[src/rtl/csa_accumulator_pkg.sv]
// Shared types and default sizing for the carry-save frame accumulator.
package csa_acc_pkg;

  localparam int CSA_DEF_WIDTH = 8;
  localparam int CSA_DEF_ACC_W = 16;

  typedef enum logic [1:0] {
    CSA_IDLE    = 2'd0,
    CSA_ACCUM   = 2'd1,
    CSA_RESOLVE = 2'd2,
    CSA_OUTPUT  = 2'd3
  } csa_state_e;

endpackage

[src/rtl/csa_accumulator_if.sv]
// Operand-in / result-out handshake bundle for csa_accumulator.
// out_ovf exists only when CSA_ACC_OVF_EN is defined.
interface csa_acc_if
  import csa_acc_pkg::*;
#(
  parameter int WIDTH = CSA_DEF_WIDTH,
  parameter int ACC_W = CSA_DEF_ACC_W
);
  logic             in_valid;
  logic             in_ready;
  logic [WIDTH-1:0] in_a;
  logic [WIDTH-1:0] in_b;
  logic             in_last;
  logic             out_valid;
  logic             out_ready;
  logic [ACC_W-1:0] out_result;
`ifdef CSA_ACC_OVF_EN
  logic             out_ovf;

  modport master (
    output in_valid, in_a, in_b, in_last, out_ready,
    input  in_ready, out_valid, out_result, out_ovf
  );

  modport slave (
    input  in_valid, in_a, in_b, in_last, out_ready,
    output in_ready, out_valid, out_result, out_ovf
  );
`else
  modport master (
    output in_valid, in_a, in_b, in_last, out_ready,
    input  in_ready, out_valid, out_result
  );

  modport slave (
    input  in_valid, in_a, in_b, in_last, out_ready,
    output in_ready, out_valid, out_result
  );
`endif
endinterface

[src/rtl/csa_accumulator_csa42_row.sv]
// Row of N 4:2 compressor cells; each cell is two chained full adders and
// passes its first-stage carry sideways to the next cell (no ripple path).
module csa42_row #(
  parameter int N = 16
) (
  input  logic [N-1:0] s_i,
  input  logic [N-1:0] c_i,
  input  logic [N-1:0] a_i,
  input  logic [N-1:0] b_i,
  output logic [N-1:0] sum_o,
  output logic [N-1:0] carry_o,
  output logic         cout_o
);

  logic [N:0]   chain;
  logic [N-1:0] mid;

  assign chain[0] = 1'b0;

  for (genvar i = 0; i < N; i++) begin : g_cell
    full_adder u_fa_lo (
      .a  (s_i[i]),
      .b  (c_i[i]),
      .ci (a_i[i]),
      .s  (mid[i]),
      .co (chain[i+1])
    );

    full_adder u_fa_hi (
      .a  (mid[i]),
      .b  (b_i[i]),
      .ci (chain[i]),
      .s  (sum_o[i]),
      .co (carry_o[i])
    );
  end

  assign cout_o = chain[N];

endmodule

[src/rtl/full_adder.sv]
// One-bit full adder, the leaf cell of the 4:2 compressor row.
module full_adder (
  input  logic a,
  input  logic b,
  input  logic ci,
  output logic s,
  output logic co
);

  assign s  = a ^ b ^ ci;
  assign co = (a & b) | (a & ci) | (b & ci);

endmodule

[src/rtl/csa_accumulator.sv]
// Frame accumulator: beats are summed in carry-save form, then resolved to
// a binary result in one cycle. Optional overflow flag: CSA_ACC_OVF_EN.
module csa_accumulator
  import csa_acc_pkg::*;
#(
  parameter int WIDTH = CSA_DEF_WIDTH,
  parameter int ACC_W = CSA_DEF_ACC_W
) (
  input logic      clk,
  input logic      rst,
  csa_acc_if.slave bus
);

  localparam logic [1:0] ST_IDLE    = CSA_IDLE;
  localparam logic [1:0] ST_ACCUM   = CSA_ACCUM;
  localparam logic [1:0] ST_RESOLVE = CSA_RESOLVE;
  localparam logic [1:0] ST_OUTPUT  = CSA_OUTPUT;

  if (ACC_W < WIDTH + 1) begin : g_bad_width
    $error("csa_accumulator: ACC_W must be at least WIDTH+1");
  end

  logic [1:0]       state_q, state_d;
  logic [ACC_W-1:0] s_q, s_d;
  logic [ACC_W-1:0] c_q, c_d;
  logic [ACC_W-1:0] result_q, result_d;
  logic             out_valid_q, out_valid_d;
  logic             in_ready_q, in_ready_d;

  logic             accept;
  logic             out_fire;
  logic [ACC_W-1:0] row_s_in, row_c_in;
  logic [ACC_W-1:0] op_a, op_b;
  logic [ACC_W-1:0] row_sum, row_carry, row_c_next;
  logic             row_cout;

  assign accept   = bus.in_valid & in_ready_q;
  assign out_fire = out_valid_q & bus.out_ready;

  assign op_a = {{(ACC_W-WIDTH){1'b0}}, bus.in_a};
  assign op_b = {{(ACC_W-WIDTH){1'b0}}, bus.in_b};

  // A frame starting in IDLE sees a zero accumulator regardless of S/C contents.
  assign row_s_in = (state_q == ST_IDLE) ? {ACC_W{1'b0}} : s_q;
  assign row_c_in = (state_q == ST_IDLE) ? {ACC_W{1'b0}} : c_q;

  csa42_row #(.N(ACC_W)) u_row (
    .s_i     (row_s_in),
    .c_i     (row_c_in),
    .a_i     (op_a),
    .b_i     (op_b),
    .sum_o   (row_sum),
    .carry_o (row_carry),
    .cout_o  (row_cout)
  );

  assign row_c_next = {row_carry[ACC_W-2:0], 1'b0};

`ifdef CSA_ACC_OVF_EN
  logic [ACC_W:0] resolve_full;
  logic [ACC_W-1:0] resolve_sum;
  logic           ovf_q, ovf_d;
  logic           row_ovf;

  assign resolve_full = {1'b0, s_q} + {1'b0, c_q};
  assign resolve_sum  = resolve_full[ACC_W-1:0];
  assign row_ovf      = row_carry[ACC_W-1] | row_cout;

  // Sticky overflow: restarts with each frame, collects dropped carries.
  always_comb begin
    ovf_d = ovf_q;
    case (state_q)
      ST_IDLE: begin
        if (accept) begin
          ovf_d = row_ovf;
        end else begin
          ovf_d = ovf_q;
        end
      end
      ST_ACCUM: begin
        if (accept) begin
          ovf_d = ovf_q | row_ovf;
        end else begin
          ovf_d = ovf_q;
        end
      end
      ST_RESOLVE: ovf_d = ovf_q | resolve_full[ACC_W];
      ST_OUTPUT:  ovf_d = ovf_q;
      default:    ovf_d = 1'b0;
    endcase
  end

  // Overflow flag register.
  always_ff @(posedge clk or posedge rst) begin
    if (rst) begin
      ovf_q <= 1'b0;
    end else begin
      ovf_q <= ovf_d;
    end
  end

  assign bus.out_ovf = ovf_q;
`else
  logic [ACC_W-1:0] resolve_sum;
  logic             unused_msb_carries;

  assign resolve_sum        = s_q + c_q;
  assign unused_msb_carries = row_carry[ACC_W-1] | row_cout;
`endif

  // Frame FSM and carry-save datapath next-state.
  always_comb begin
    state_d  = state_q;
    s_d      = s_q;
    c_d      = c_q;
    result_d = result_q;
    case (state_q)
      ST_IDLE, ST_ACCUM: begin
        if (accept) begin
          s_d     = row_sum;
          c_d     = row_c_next;
          state_d = bus.in_last ? ST_RESOLVE : ST_ACCUM;
        end else begin
          state_d = state_q;
        end
      end
      ST_RESOLVE: begin
        result_d = resolve_sum;
        state_d  = ST_OUTPUT;
      end
      ST_OUTPUT: begin
        if (out_fire) begin
          state_d = ST_IDLE;
          s_d     = {ACC_W{1'b0}};
          c_d     = {ACC_W{1'b0}};
        end else begin
          state_d = ST_OUTPUT;
        end
      end
      default: begin
        state_d = ST_IDLE;
        s_d     = {ACC_W{1'b0}};
        c_d     = {ACC_W{1'b0}};
      end
    endcase
    out_valid_d = (state_d == ST_OUTPUT);
    in_ready_d  = (state_d == ST_IDLE) | (state_d == ST_ACCUM);
  end

  // State, accumulator and registered handshake outputs.
  always_ff @(posedge clk or posedge rst) begin
    if (rst) begin
      state_q     <= ST_IDLE;
      s_q         <= {ACC_W{1'b0}};
      c_q         <= {ACC_W{1'b0}};
      result_q    <= {ACC_W{1'b0}};
      out_valid_q <= 1'b0;
      in_ready_q  <= 1'b1;
    end else begin
      state_q     <= state_d;
      s_q         <= s_d;
      c_q         <= c_d;
      result_q    <= result_d;
      out_valid_q <= out_valid_d;
      in_ready_q  <= in_ready_d;
    end
  end

  assign bus.in_ready   = in_ready_q;
  assign bus.out_valid  = out_valid_q;
  assign bus.out_result = result_q;

endmodule

[src/flat_wrapper.sv]
// flat-port wrapper written by rule: the top's interface ports become plain ports
module csa_accumulator_flat import csa_acc_pkg::*;
#(
  parameter int WIDTH = CSA_DEF_WIDTH,
  parameter int ACC_W = CSA_DEF_ACC_W
)
  (clk, rst, bus_in_valid, bus_in_a, bus_in_b, bus_in_last, bus_out_ready, bus_in_ready, bus_out_valid, bus_out_result);
  csa_acc_if #(.WIDTH(WIDTH), .ACC_W(ACC_W)) bus_i ();
  input logic clk;
  input logic rst;
  input wire logic [$bits(bus_i.in_valid)-1:0] bus_in_valid;
  input wire logic [$bits(bus_i.in_a)-1:0] bus_in_a;
  input wire logic [$bits(bus_i.in_b)-1:0] bus_in_b;
  input wire logic [$bits(bus_i.in_last)-1:0] bus_in_last;
  input wire logic [$bits(bus_i.out_ready)-1:0] bus_out_ready;
  output wire logic [$bits(bus_i.in_ready)-1:0] bus_in_ready;
  output wire logic [$bits(bus_i.out_valid)-1:0] bus_out_valid;
  output wire logic [$bits(bus_i.out_result)-1:0] bus_out_result;
  assign bus_i.in_valid = bus_in_valid;
  assign bus_i.in_a = bus_in_a;
  assign bus_i.in_b = bus_in_b;
  assign bus_i.in_last = bus_in_last;
  assign bus_i.out_ready = bus_out_ready;
  assign bus_in_ready = bus_i.in_ready;
  assign bus_out_valid = bus_i.out_valid;
  assign bus_out_result = bus_i.out_result;
  csa_accumulator #(.WIDTH(WIDTH), .ACC_W(ACC_W)) u_core (.clk(clk), .rst(rst), .bus(bus_i));
endmodule
[config.mk]
export PLATFORM = asap7
export DESIGN_NAME = csa_accumulator_flat
export DESIGN_NICKNAME = d
export VERILOG_FILES = /design/src/rtl/csa_accumulator_pkg.sv /design/src/rtl/csa_accumulator_if.sv /design/src/rtl/csa_accumulator_csa42_row.sv /design/src/rtl/full_adder.sv /design/src/rtl/csa_accumulator.sv /design/src/flat_wrapper.sv
export SDC_FILE = /design/constraint.sdc
export NUM_CORES = 1
export LEC_CHECK = 0
export BUFFER_PORTS_ARGS = -buffer_cell BUFx2_ASAP7_75t_R
export CAP_MARGIN = 20
export CELL_PAD_IN_SITES_DETAIL_PLACEMENT = 1
export CELL_PAD_IN_SITES_GLOBAL_PLACEMENT = 1
export CORE_MARGIN = 2.5
export CORE_UTILIZATION = 53
export CORNER = TC
export DETAILED_ROUTE_END_ITERATION = 7
export PLACE_DENSITY_LB_ADDON = 0.1
export SLEW_MARGIN = 0
export SYNTH_ARGS = -nofsm -noshare
export SYNTH_HDL_FRONTEND = slang
export SYNTH_SLANG_ARGS = --single-unit
[constraint.sdc]
# times in ps, capacitances in fF
create_clock -name clk -period 740 [get_ports clk]
set_input_delay 148 -clock clk [delete_from_list [all_inputs] [get_ports clk]]
set_output_delay 148 -clock clk [all_outputs]
set_load 1 [all_outputs]
==> summary.md, run 1 <==
| Metric | Value |
|---|---|
| Place WS | 381 ps |
| Pwr/cell area | 9280 nW/um2 |
| Cts repair resizes | 0 |
| WP data required | 780 ps |
| Cell area after synthesis | 54.0 um2 |
| Status | complete, no violations |
| Core area | 97.6 um2 |
| Std-Cell Rows | 36 |
| Yosys reg bits | 51 |
| Syn Inst Count | 379 |
| Share of cells above drive strength 1 | 0.385 |
| Worst min path class | reg2reg |
| Yosys top cell area share | 0.358 |
| Crit. End Element | flop |
| PortBufs | 38 |
| Die height | 15.1 um |
| Grt total ovfl | 0 |
| Worst Tran Pin Value | 231 ps |
| Vias in the first global route | 3472 |
| Setup-failing EPs final | 0 |
| Final hold violation count | 0 |
| Startpoint Class | flop |
| IO Pins | 39 |
| PnR worst setup slack | 381 ps |
| First-pass DRT Iterations | 4 |
| Clock share of power | 0.062 |
| Internal power | 330 uW |
| DR vias/cell | 6.59 |
| First-pass GRT wire length | 1750 um |
| RSZ-0062 raised after global routing | false |
| Sw Share | 0.412 |
| Setup Crit Path Kind | reg2reg |
| Relative slew margins | 0.277 |
| Clock sinks | 51 |
| Most common cell after layout, fill and taps aside | INVx1 |
| Largest net degree at the start of global routing | 52 |
| Initial drt markers | 69 |
| CTS tree | done |
| Total negative slack | 0 ps |
| Antenna Nets Post-Route | 0 |
| All-Layer GR Usage | 0.0584 |
| Routed length per placed instance | 2.02 um |
| Clock Latency Late Sink | 59 ps |
| Highest-count cells in the layout ignoring fill and taps | INVx1 (62), DFFASRHQNx1 (51), TIEHIx1 (51) |
| NetSw | 231 uW |
| Sequential share of power | 0.293 |
| Drt total wl | 1070 um |
| Synth area leader | DFFASRHQNx1 |
| Post-CTS Setup Repair Bufs | 0 |
| Initial Util | 0.553 |
| Crit path arrival time | 398 ps |
| Crit share post-route | 0.484 |
| Max Freq | 2.79 GHz |
| CTS Buf Count | 5 |
| DP Wirelength | 877 um |
| Ranking of synthesized cells by area | DFFASRHQNx1 (36%), XNOR2x2 (12%), INVx1 (5.1%) |
| Top FF cell, synth | DFFASRHQNx1 |
| Fin nets | 488 |
| Root buffer cell | BUFx2 |
| Die area | 228 um2 |
| Via count | 3507 |
| Drt drc | 0 |
| Synth Warn # | 1 |
| Chip Width | 15.1 um |
| Peak VDD IR | 2.99 mV |
| Synthesis-to-layout area growth | 11.8% |
| Diode count | 0 |
| Gate power share | 0.646 |
| Crit path max fanout | 17 |
| Reg clk slew, reported paths | 49 ps |
| Post-layout min period | 359 ps |
| Leak pwr | 0.0405 uW |
| CTS Hold Buffers Added | 0 |
| FFs w/ async S/R, synth | 1.00 |
| Distinct cell type count after synthesis | 36 |
| Sequential share of the synthesized area | 0.358 |
| Max clock buf depth | 2 |
| Syn_area_per_cell | 0.143 um2 |
| CTS H-tree lvls | 2 |
| Setup Skew | 8.49 ps |
| Max-cap violations | 0 |
| Final weighted congestion in routability-driven placement | 0.539 |
| Final Max Tran Viols | 0 |
layer usage:
| layer | global-route usage | wire, um | up-vias | part of all wire |
|---|---|---|---|---|
| M7 | 0 | 0 | - | 0 |
| M6 | 0 | 0 | 0 | 0 |
| M5 | 0.0119 | 24 | 0 | 0.022 |
| M4 | 0.0172 | 85 | 21 | 0.079 |
| M3 | 0.121 | 545 | 129 | 0.51 |
| M2 | 0.132 | 417 | 2014 | 0.39 |
| M1 | - | - | 1343 | - |
synth_stat cells (all sizes together) (2+ instances only):
cell type	instances
AO21	20
NOR3	2
OR3	5
AO221	2
AO22	15
AND2	22
BUF	14
XOR2	14
AOI21	4
FA	7
INV	64
AND3	2
OR5	6
OA22	3
OAI21	9
OA21	19
XNOR2	43
NOR2	11
OAI22	7
OA211	5
AO32	3
OR2	7
OR4	5
DFFASRHQN	51
NAND2	15
MAJ	18
cell type report:
type | instances | area, um2
Clock inverter | 2 | 0.160
Clock buffer | 5 | 0.365
Fill cell | 734 | 37.2
Sequential cell | 51 | 19.3
Inverter | 64 | 2.83
Tap cell | 72 | 2.10
Multi-Input combinational cell | 249 | 30.6
Tie cell | 51 | 2.23
Timing Repair Buffer | 38 | 2.77
critical path, cell delays in order (launching register included):
cell and delay, ps:
DFFASRHQNx1 117, NAND2x1 92, AND2x2 40, XNOR2x2 37
XNOR2x2 28, AO22x1 21
cells by family after synthesis:
logic type	share of synthesized area
AND/OR/NAND/NOR	0.133
XOR/XNOR	0.170
other	0.000809
flip-flops	0.358
AO/OA/AOI/OAI	0.194
adder cells (fa/ha/maj)	0.0702
buffers and inverters	0.0745
final timing paths:
kind                                   startpoint                        to  slack [ps]  cells after the start
worst max-delay path            u_core.state_q[0]             u_core.s_q[3]         381                      5
worst min-delay path               u_core.c_q[15]            u_core.c_q[15]          58                      1
worst max register to register  u_core.state_q[0]             u_core.s_q[3]         381                      5
worst min register to register     u_core.c_q[15]            u_core.c_q[15]          58                      1
max in group asynchronous                     rst       u_core.bus.in_ready         510                      2
min in group asynchronous                     rst  u_core.bus.out_result[1]         130                      2
state kept, by name, summed over array words and instances, names as in the netlist:
signal                 cells
u_core.bus.out_valid       1
u_core.c_q                15
u_core.bus.out_result     16
u_core.bus.in_ready        1
u_core.state_q             2
u_core.s_q                16
power groups by stage:
stage	sequential, uW	clock, uW	combinational [uW]
final	164	34.6	362
after global routing	167	37.0	381
after CTS	165	35.0	365
after detailed placement	168	0	364
after global placement	166	0	357
after floorplan	154	0	331
stage by stage:
step / cell area, um2 / instances / hold slack (ps) / util / total power (uW)
6_report: 60.4 / 532 / 58.1 / 0.619 / 561
3_3_place_gp: 59.9 / 525 / 59.3 / 0.614 / 524
4_1_cts: 60.4 / 532 / 57.9 / 0.619 / 565
5_1_grt: 60.4 / 532 / 59.8 / 0.619 / 585
2_1_floorplan: 56.2 / 429 / 56.7 / - / 485
3_5_place_dp: 59.9 / 525 / 60.2 / 0.614 / 532
(Power assumes the default switching activity.)
==> run 2: changes to the inputs <==
--- a/config.mk
+++ b/config.mk
@@ -10,7 +10,7 @@
 export CELL_PAD_IN_SITES_DETAIL_PLACEMENT = 1
 export CELL_PAD_IN_SITES_GLOBAL_PLACEMENT = 1
 export CORE_MARGIN = 2.5
-export CORE_UTILIZATION = 53
+export CORE_UTILIZATION = 49
 export CORNER = TC
 export DETAILED_ROUTE_END_ITERATION = 7
 export PLACE_DENSITY_LB_ADDON = 0.1
==> constraint.sdc (replaced) <==
# times in ps, capacitances in fF
create_clock -name clk -period 340 [get_ports clk]
set_input_delay 68 -clock clk [delete_from_list [all_inputs] [get_ports clk]]
set_output_delay 68 -clock clk [all_outputs]
set_load 1 [all_outputs]
==> summary.md, run 2 (same netlist as run 1, synthesis figures left out) <==
| Metric | Value |
|---|---|
| Status | complete, no violations (unchanged) |
| Worst min path class | in2reg (was reg2reg) |
| Crit share post-route | 0.952 (was 0.484) |
| Routed length per placed instance | 1.94 um (was 2.02 um) |
| Clock Latency Late Sink | 59 ps (about the same) |
| CTS H-tree lvls | 2 (unchanged) |
| Synthesis-to-layout area growth | 14.1% (was 11.8%) |
| CTS tree | done (unchanged) |
| Drt total wl | 1060 um (was 1070 um) |
| Total negative slack | 0 ps (unchanged) |
| Most common cell after layout, fill and taps aside | INVx1 (unchanged) |
| Share of cells above drive strength 1 | 0.400 (was 0.385) |
| Area of the multi-input gates | 30.6 um2 (unchanged) |
| Leak pwr | 0.0421 uW (was 0.0405 uW) |
| Setup Skew | 6.73 ps (was 8.49 ps) |
| Clock sinks | 51 (unchanged) |
| Diode count | 0 (unchanged) |
| Relative slew margins | 0.536 (was 0.277) |
| All-Layer GR Usage | 0.0540 (was 0.0584) |
| Crit path max fanout | 4 (was 17) |
| PortBufs | 38 (unchanged) |
| Max-cap violations | 0 (unchanged) |
| Final hold violation count | 0 (unchanged) |
| Pwr/cell area | 20200 nW/um2 (was 9280 nW/um2) |
| Chip Width | 15.5 um (was 15.1 um) |
| Fin nets | 499 (was 488) |
| Core area | 107 um2 (was 97.6 um2) |
| Die height | 15.5 um (was 15.1 um) |
| Placement Cell Area | 61.0 um2 (was 59.9 um2) |
| Crit path arrival time | 383 ps (was 398 ps) |
| Post-layout min period | 324 ps (was 359 ps) |
| Register Area | 19.3 um2 (unchanged) |
| WP data required | 399 ps (was 780 ps) |
| RSZ-0062 raised after global routing | false (unchanged) |
| Setup Crit Path Kind | reg2reg (unchanged) |
| Final weighted congestion in routability-driven placement | 0.547 (was 0.539) |
| Reg clk slew, reported paths | 46 ps (was 49 ps) |
| Std-Cell Rows | 38 (was 36) |
| Grt total ovfl | 0 (unchanged) |
| Root buffer cell | BUFx2 (unchanged) |
| Fillers | 788 (was 734) |
| IO Pins | 39 (unchanged) |
| Final Instance Area | 61.6 um2 (was 60.4 um2) |
| Max clock buf depth | 2 (unchanged) |
| Max Freq | 3.09 GHz (was 2.79 GHz) |
| Final Max Tran Viols | 0 (unchanged) |
| Largest net degree at the start of global routing | 29 (was 52) |
| CTS Hold Buffers Added | 0 (unchanged) |
| Total power | 1240 uW (was 561 uW) |
| WHS | 27.1 ps (was 58.1 ps) |
| Highest-count cells in the layout ignoring fill and taps | INVx1 (62), DFFASRHQNx1 (51), TIEHIx1 (51) (unchanged) |
| Place WS | 19.3 ps (was 381 ps) |
| Post-CTS Setup Repair Bufs | 0 (unchanged) |
| DR vias/cell | 6.38 (was 6.59) |
| Die area | 240 um2 (was 228 um2) |
| Setup-failing EPs final | 0 (unchanged) |
| DP Wirelength | 883 um (was 877 um) |
| Vias in the first global route | 3393 (was 3472) |
| Startpoint Class | flop (unchanged) |
| PnR worst setup slack | 16.3 ps (was 381 ps) |
| Via count | 3498 (was 3507) |
| CTS Buf Count | 5 (unchanged) |
| Drt drc | 0 (unchanged) |
| Crit. End Element | flop (unchanged) |
| Peak VDD IR | 6.25 mV (was 2.99 mV) |
| Worst Tran Pin Value | 149 ps (was 231 ps) |
| First-pass GRT wire length | 1730 um (was 1750 um) |
| Antenna Nets Post-Route | 0 (unchanged) |
| Cts repair resizes | 0 (unchanged) |
| First-pass DRT Iterations | 3 (was 4) |
| Initial drt markers | 36 (was 69) |
| Initial Util | 0.505 (was 0.553) |
[run 2: changes by cell type in the layout (fill, tap and decap cells not counted), sizes merged]
| cell | before | now |
|---|---|---|
| BUF | 43 | 54 |
| INV | 66 | 67 |
[run 2: final cells by class]
cell class	instances	area share
Multi-Input combinational cell	249	0.497
Sequential cell	51	0.314
Timing Repair Buffer	49	0.0615
Inverter	64	0.0459
Tie cell	51	0.0362
Tap cell	76	0.0360
Clock buffer	5	0.00591
Clock inverter	3	0.00379
[run 2: metrics by stage]
stage                     std cells   util
after CTS                       548  0.576
after detailed placement        540  0.571
after global routing            548  0.576
final                           548  0.576
after global placement          540  0.571
after floorplan                 429      -
[run 2: worst max-delay path, stage by stage, from the launching register on]
cell	delay [ps]
DFFASRHQNx1	70
INVx1	27
FAx1	36
MAJx2	37
MAJx2	34
OA21x2	28
OR5x1	38
OA21x2	19
OA211x2	34
[run 2: final timing paths]
check / from / to / slack [ps] / cells past startpoint
worst max-delay path: u_core.c_q[2] / u_core.bus.out_result[15] / 16 / 8
worst min-delay path: bus_in_b[0] / u_core.c_q[1] / 27 / 2
worst max register to register: u_core.c_q[2] / u_core.bus.out_result[15] / 16 / 8
worst min register to register: u_core.c_q[15] / u_core.c_q[15] / 57 / 1
max in group asynchronous: rst / u_core.s_q[12] / 224 / 3
min in group asynchronous: rst / u_core.bus.out_result[1] / 28 / 2
[run 2: where the power goes]
| group | switching [uW] | total [uW] | leakage (uW) | internal [uW] |
|---|---|---|---|---|
| Combinational | 372 | 824 | 0.0331 | 452 |
| Sequential | 73.8 | 340 | 0.00835 | 266 |
| Clock | 58.9 | 78.1 | 0.000597 | 19.2 |
[run 2: metal layers]
metal,track usage,vias up,wire length (um)
M6,0,0,0
M2,0.131,1985,452
M4,0.0168,20,86
M5,0.0125,0,24
M7,0,-,0
M3,0.102,127,500
M1,-,1366,-
==> run 3: changes to the inputs <==
--- a/config.mk
+++ b/config.mk
@@ -10,8 +10,9 @@
 export CELL_PAD_IN_SITES_DETAIL_PLACEMENT = 1
 export CELL_PAD_IN_SITES_GLOBAL_PLACEMENT = 1
 export CORE_MARGIN = 2.5
-export CORE_UTILIZATION = 49
+export CORE_UTILIZATION = 53
 export CORNER = TC
+export CTS_CLUSTER_SIZE = 40
 export DETAILED_ROUTE_END_ITERATION = 7
 export PLACE_DENSITY_LB_ADDON = 0.1
 export SLEW_MARGIN = 0
==> constraint.sdc (replaced) <==
# times in ps, capacitances in fF
create_clock -name clk -period 410 [get_ports clk]
set_input_delay 82 -clock clk [delete_from_list [all_inputs] [get_ports clk]]
set_output_delay 82 -clock clk [all_outputs]
set_load 1 [all_outputs]
==> summary.md, run 3 (same netlist as run 1, synthesis figures left out) <==
| Metric | Value |
|---|---|
| Worst hold endpoint | u_core.c_q[1] (unchanged) |
| Sw Share | 0.410 (was 0.406) |
| Pwr/cell area | 16900 nW/um2 (was 20200 nW/um2) |
| Status | complete, no violations (unchanged) |
| Internal power | 606 uW (was 738 uW) |
| CTS H-tree lvls | 2 (unchanged) |
| Crit path arrival time | 377 ps (was 383 ps) |
| Diode count | 0 (unchanged) |
| Initial drt markers | 22 (was 36) |
| RR Endpoint | u_core.c_q[11] (was u_core.bus.out_result[15]) |
| NetSw | 422 uW (was 504 uW) |
| Peak VDD IR | 5.27 mV (was 6.25 mV) |
| Worst Tran Pin Value | 157 ps (was 149 ps) |
| Max-cap violations | 0 (unchanged) |
| CTS Hold Buffers Added | 0 (unchanged) |
| Antenna Nets Post-Route | 0 (unchanged) |
| Clock Latency Late Sink | 60 ps (was 59 ps) |
| First-pass DRT Iterations | 3 (unchanged) |
| CTS tree | done (unchanged) |
| WP data required | 448 ps (was 399 ps) |
| Max clock buf depth | 2 (unchanged) |
| Leak pwr | 0.0411 uW (was 0.0421 uW) |
| Post-layout min period | 338 ps (was 324 ps) |
| Via count | 3601 (was 3498) |
| CP Cell Sequence | INVx2, OR3x1, OA21x2, OR5x1, OAI21x1 (was INVx1, FAx1, MAJx2, MAJx2, OA21x2, OR5x1, OA21x2, OA211x2) |
| Sequential share of power | 0.285 (was 0.274) |
| Fin nets | 491 (was 499) |
| Setup Skew | 7.32 ps (was 6.73 ps) |
| Drt total wl | 1100 um (was 1060 um) |
| Relative slew margins | 0.510 (was 0.536) |
| Largest net degree at the start of global routing | 34 (was 29) |
| Grt total ovfl | 0 (unchanged) |
| M4 WL post-DR | 83 um (was 86 um) |
| Final Max Tran Viols | 0 (unchanged) |
| Placement Cell Area | 60.2 um2 (was 61.0 um2) |
| Clock share of power | 0.072 (was 0.063) |
| Std-Cell Rows | 36 (was 38) |
| Root buffer cell | BUFx2 (unchanged) |
| Place WS | 79.6 ps (was 19.3 ps) |
| Total negative slack | 0 ps (unchanged) |
| Critical path origin | u_core.state_q[1] (was u_core.c_q[2]) |
| PortBufs | 38 (unchanged) |
| Final Instance Area | 60.9 um2 (was 61.6 um2) |
| Max Freq | 2.95 GHz (was 3.09 GHz) |
| RSZ-0062 raised after global routing | false (unchanged) |
| Vias in the first global route | 3442 (was 3393) |
| Post-CTS Setup Repair Bufs | 0 (unchanged) |
| WP buf/inv | 1 (unchanged) |
| Setup Crit Path Kind | reg2reg (unchanged) |
| Hold depth | 2 (unchanged) |
| Die area | 228 um2 (was 240 um2) |
| Worst reg-to-reg setup slack | 72 ps (was 16 ps) |
| Wire length on M2 | 458 um (was 452 um) |
| Crit share post-route | 0.826 (was 0.952) |
| Highest-count cells in the layout ignoring fill and taps | INVx1 (62), DFFASRHQNx1 (51), TIEHIx1 (51) (unchanged) |
| Slowest-stage cell, CP | DFFASRHQNx1 (unchanged) |
| Synthesis-to-layout area growth | 12.7% (was 14.1%) |
| Gate power share | 0.643 (was 0.663) |
| CTS Buf Count | 5 (unchanged) |
| Startpoint Class | flop (unchanged) |
| Kind of cell adding the most delay to the critical path | simple AND/OR/NAND/NOR gates (was adder cells) |
| R2R depth | 5 (was 8) |
| Chip Width | 15.1 um (was 15.5 um) |
| M3 WL | 531 um (was 500 um) |
| Initial Util | 0.553 (was 0.505) |
| Clock sinks | 51 (unchanged) |
| CP max stage delay | 105 ps (was 70 ps) |
| First-pass GRT wire length | 1770 um (was 1730 um) |
| Crit. End Element | flop (unchanged) |
| Share of cells above drive strength 1 | 0.390 (was 0.400) |
| IO Pins | 39 (unchanged) |
| Cts repair resizes | 0 (unchanged) |
| Final hold violation count | 0 (unchanged) |
| Routed length per placed instance | 2.04 um (was 1.94 um) |
| All-Layer GR Usage | 0.0586 (was 0.0540) |
| DP Wirelength | 884 um (was 883 um) |
| FF-to-FF Start | u_core.state_q[1] (was u_core.c_q[2]) |
| PnR worst setup slack | 71.5 ps (was 16.3 ps) |
| Most common cell after layout, fill and taps aside | INVx1 (unchanged) |
| Setup-failing EPs final | 0 (unchanged) |
| Crit path max fanout | 24 (was 4) |
| Reg clk slew, reported paths | 50 ps (was 46 ps) |
| Worst min path class | in2reg (unchanged) |
| DR vias/cell | 6.72 (was 6.38) |
| Final weighted congestion in routability-driven placement | 0.560 (was 0.547) |
| Core area | 97.6 um2 (was 107 um2) |
| Hold_sp | bus_in_b[0] (unchanged) |
| Drt drc | 0 (unchanged) |
| Die height | 15.1 um (was 15.5 um) |
-- run 3: changes by cell type in the layout (fill, tap and decap cells not counted), sizes merged --
cell,previous run,this run
INV,67,66
BUF,54,47
-- run 3: final cells by class --
type                       count  area [um2]
clock inverter                 2       0.190
sequential                    51        19.3
inverter                      64        2.83
tap                           72        2.10
tie                           51        2.23
clock buffer                   6       0.539
timing repair buffer          41        3.03
multi-input combinational    249        30.6
fill                         734        36.7
-- run 3: worst max path at each step --
stage                     slack, ps  cells after the start                   endpoint
after floorplan                  92                      8  u_core.bus.out_result[15]
after global placement           86                      8  u_core.bus.out_result[15]
after detailed placement         80                      8  u_core.bus.out_result[15]
after CTS                        73                      5             u_core.c_q[11]
after global routing             63                      5             u_core.c_q[10]
final                            72                      5             u_core.c_q[11]
-- run 3: per-stage QoR --
stage	utilization	cells	total power (uW)	hold WS [ps]
2_1_floorplan	-	429	875	56.7
3_3_place_gp	0.616	528	949	59.0
3_5_place_dp	0.616	528	962	59.5
4_1_cts	0.624	536	1030	37.5
5_1_grt	0.624	536	1070	35.4
6_report	0.624	536	1030	40.2
-- run 3: power by group through the flow --
stage / logic [uW] / registers [uW] / clock network, uW
after floorplan: 598 / 278 / 0
after global placement: 652 / 297 / 0
after detailed placement: 663 / 299 / 0
after CTS: 665 / 293 / 75.4
after global routing: 694 / 299 / 79.0
final: 661 / 293 / 74.5
-- run 3: worst register-to-register path, stage delays in order (launching register included) --
cell and delay (ps):
DFFASRHQNx1 105, INVx2 44, OR3x1 50, OA21x2 48, OR5x1 61, OAI21x1 11
-- run 3: per-layer routing --
metal | track usage | part of all wire | vias up
M7 | 0 | 0 | -
M6 | 0 | 0 | 0
M5 | 0.0117 | 0.019 | 0
M4 | 0.0163 | 0.076 | 21
M3 | 0.117 | 0.48 | 133
M2 | 0.139 | 0.42 | 2097
M1 | - | - | 1350
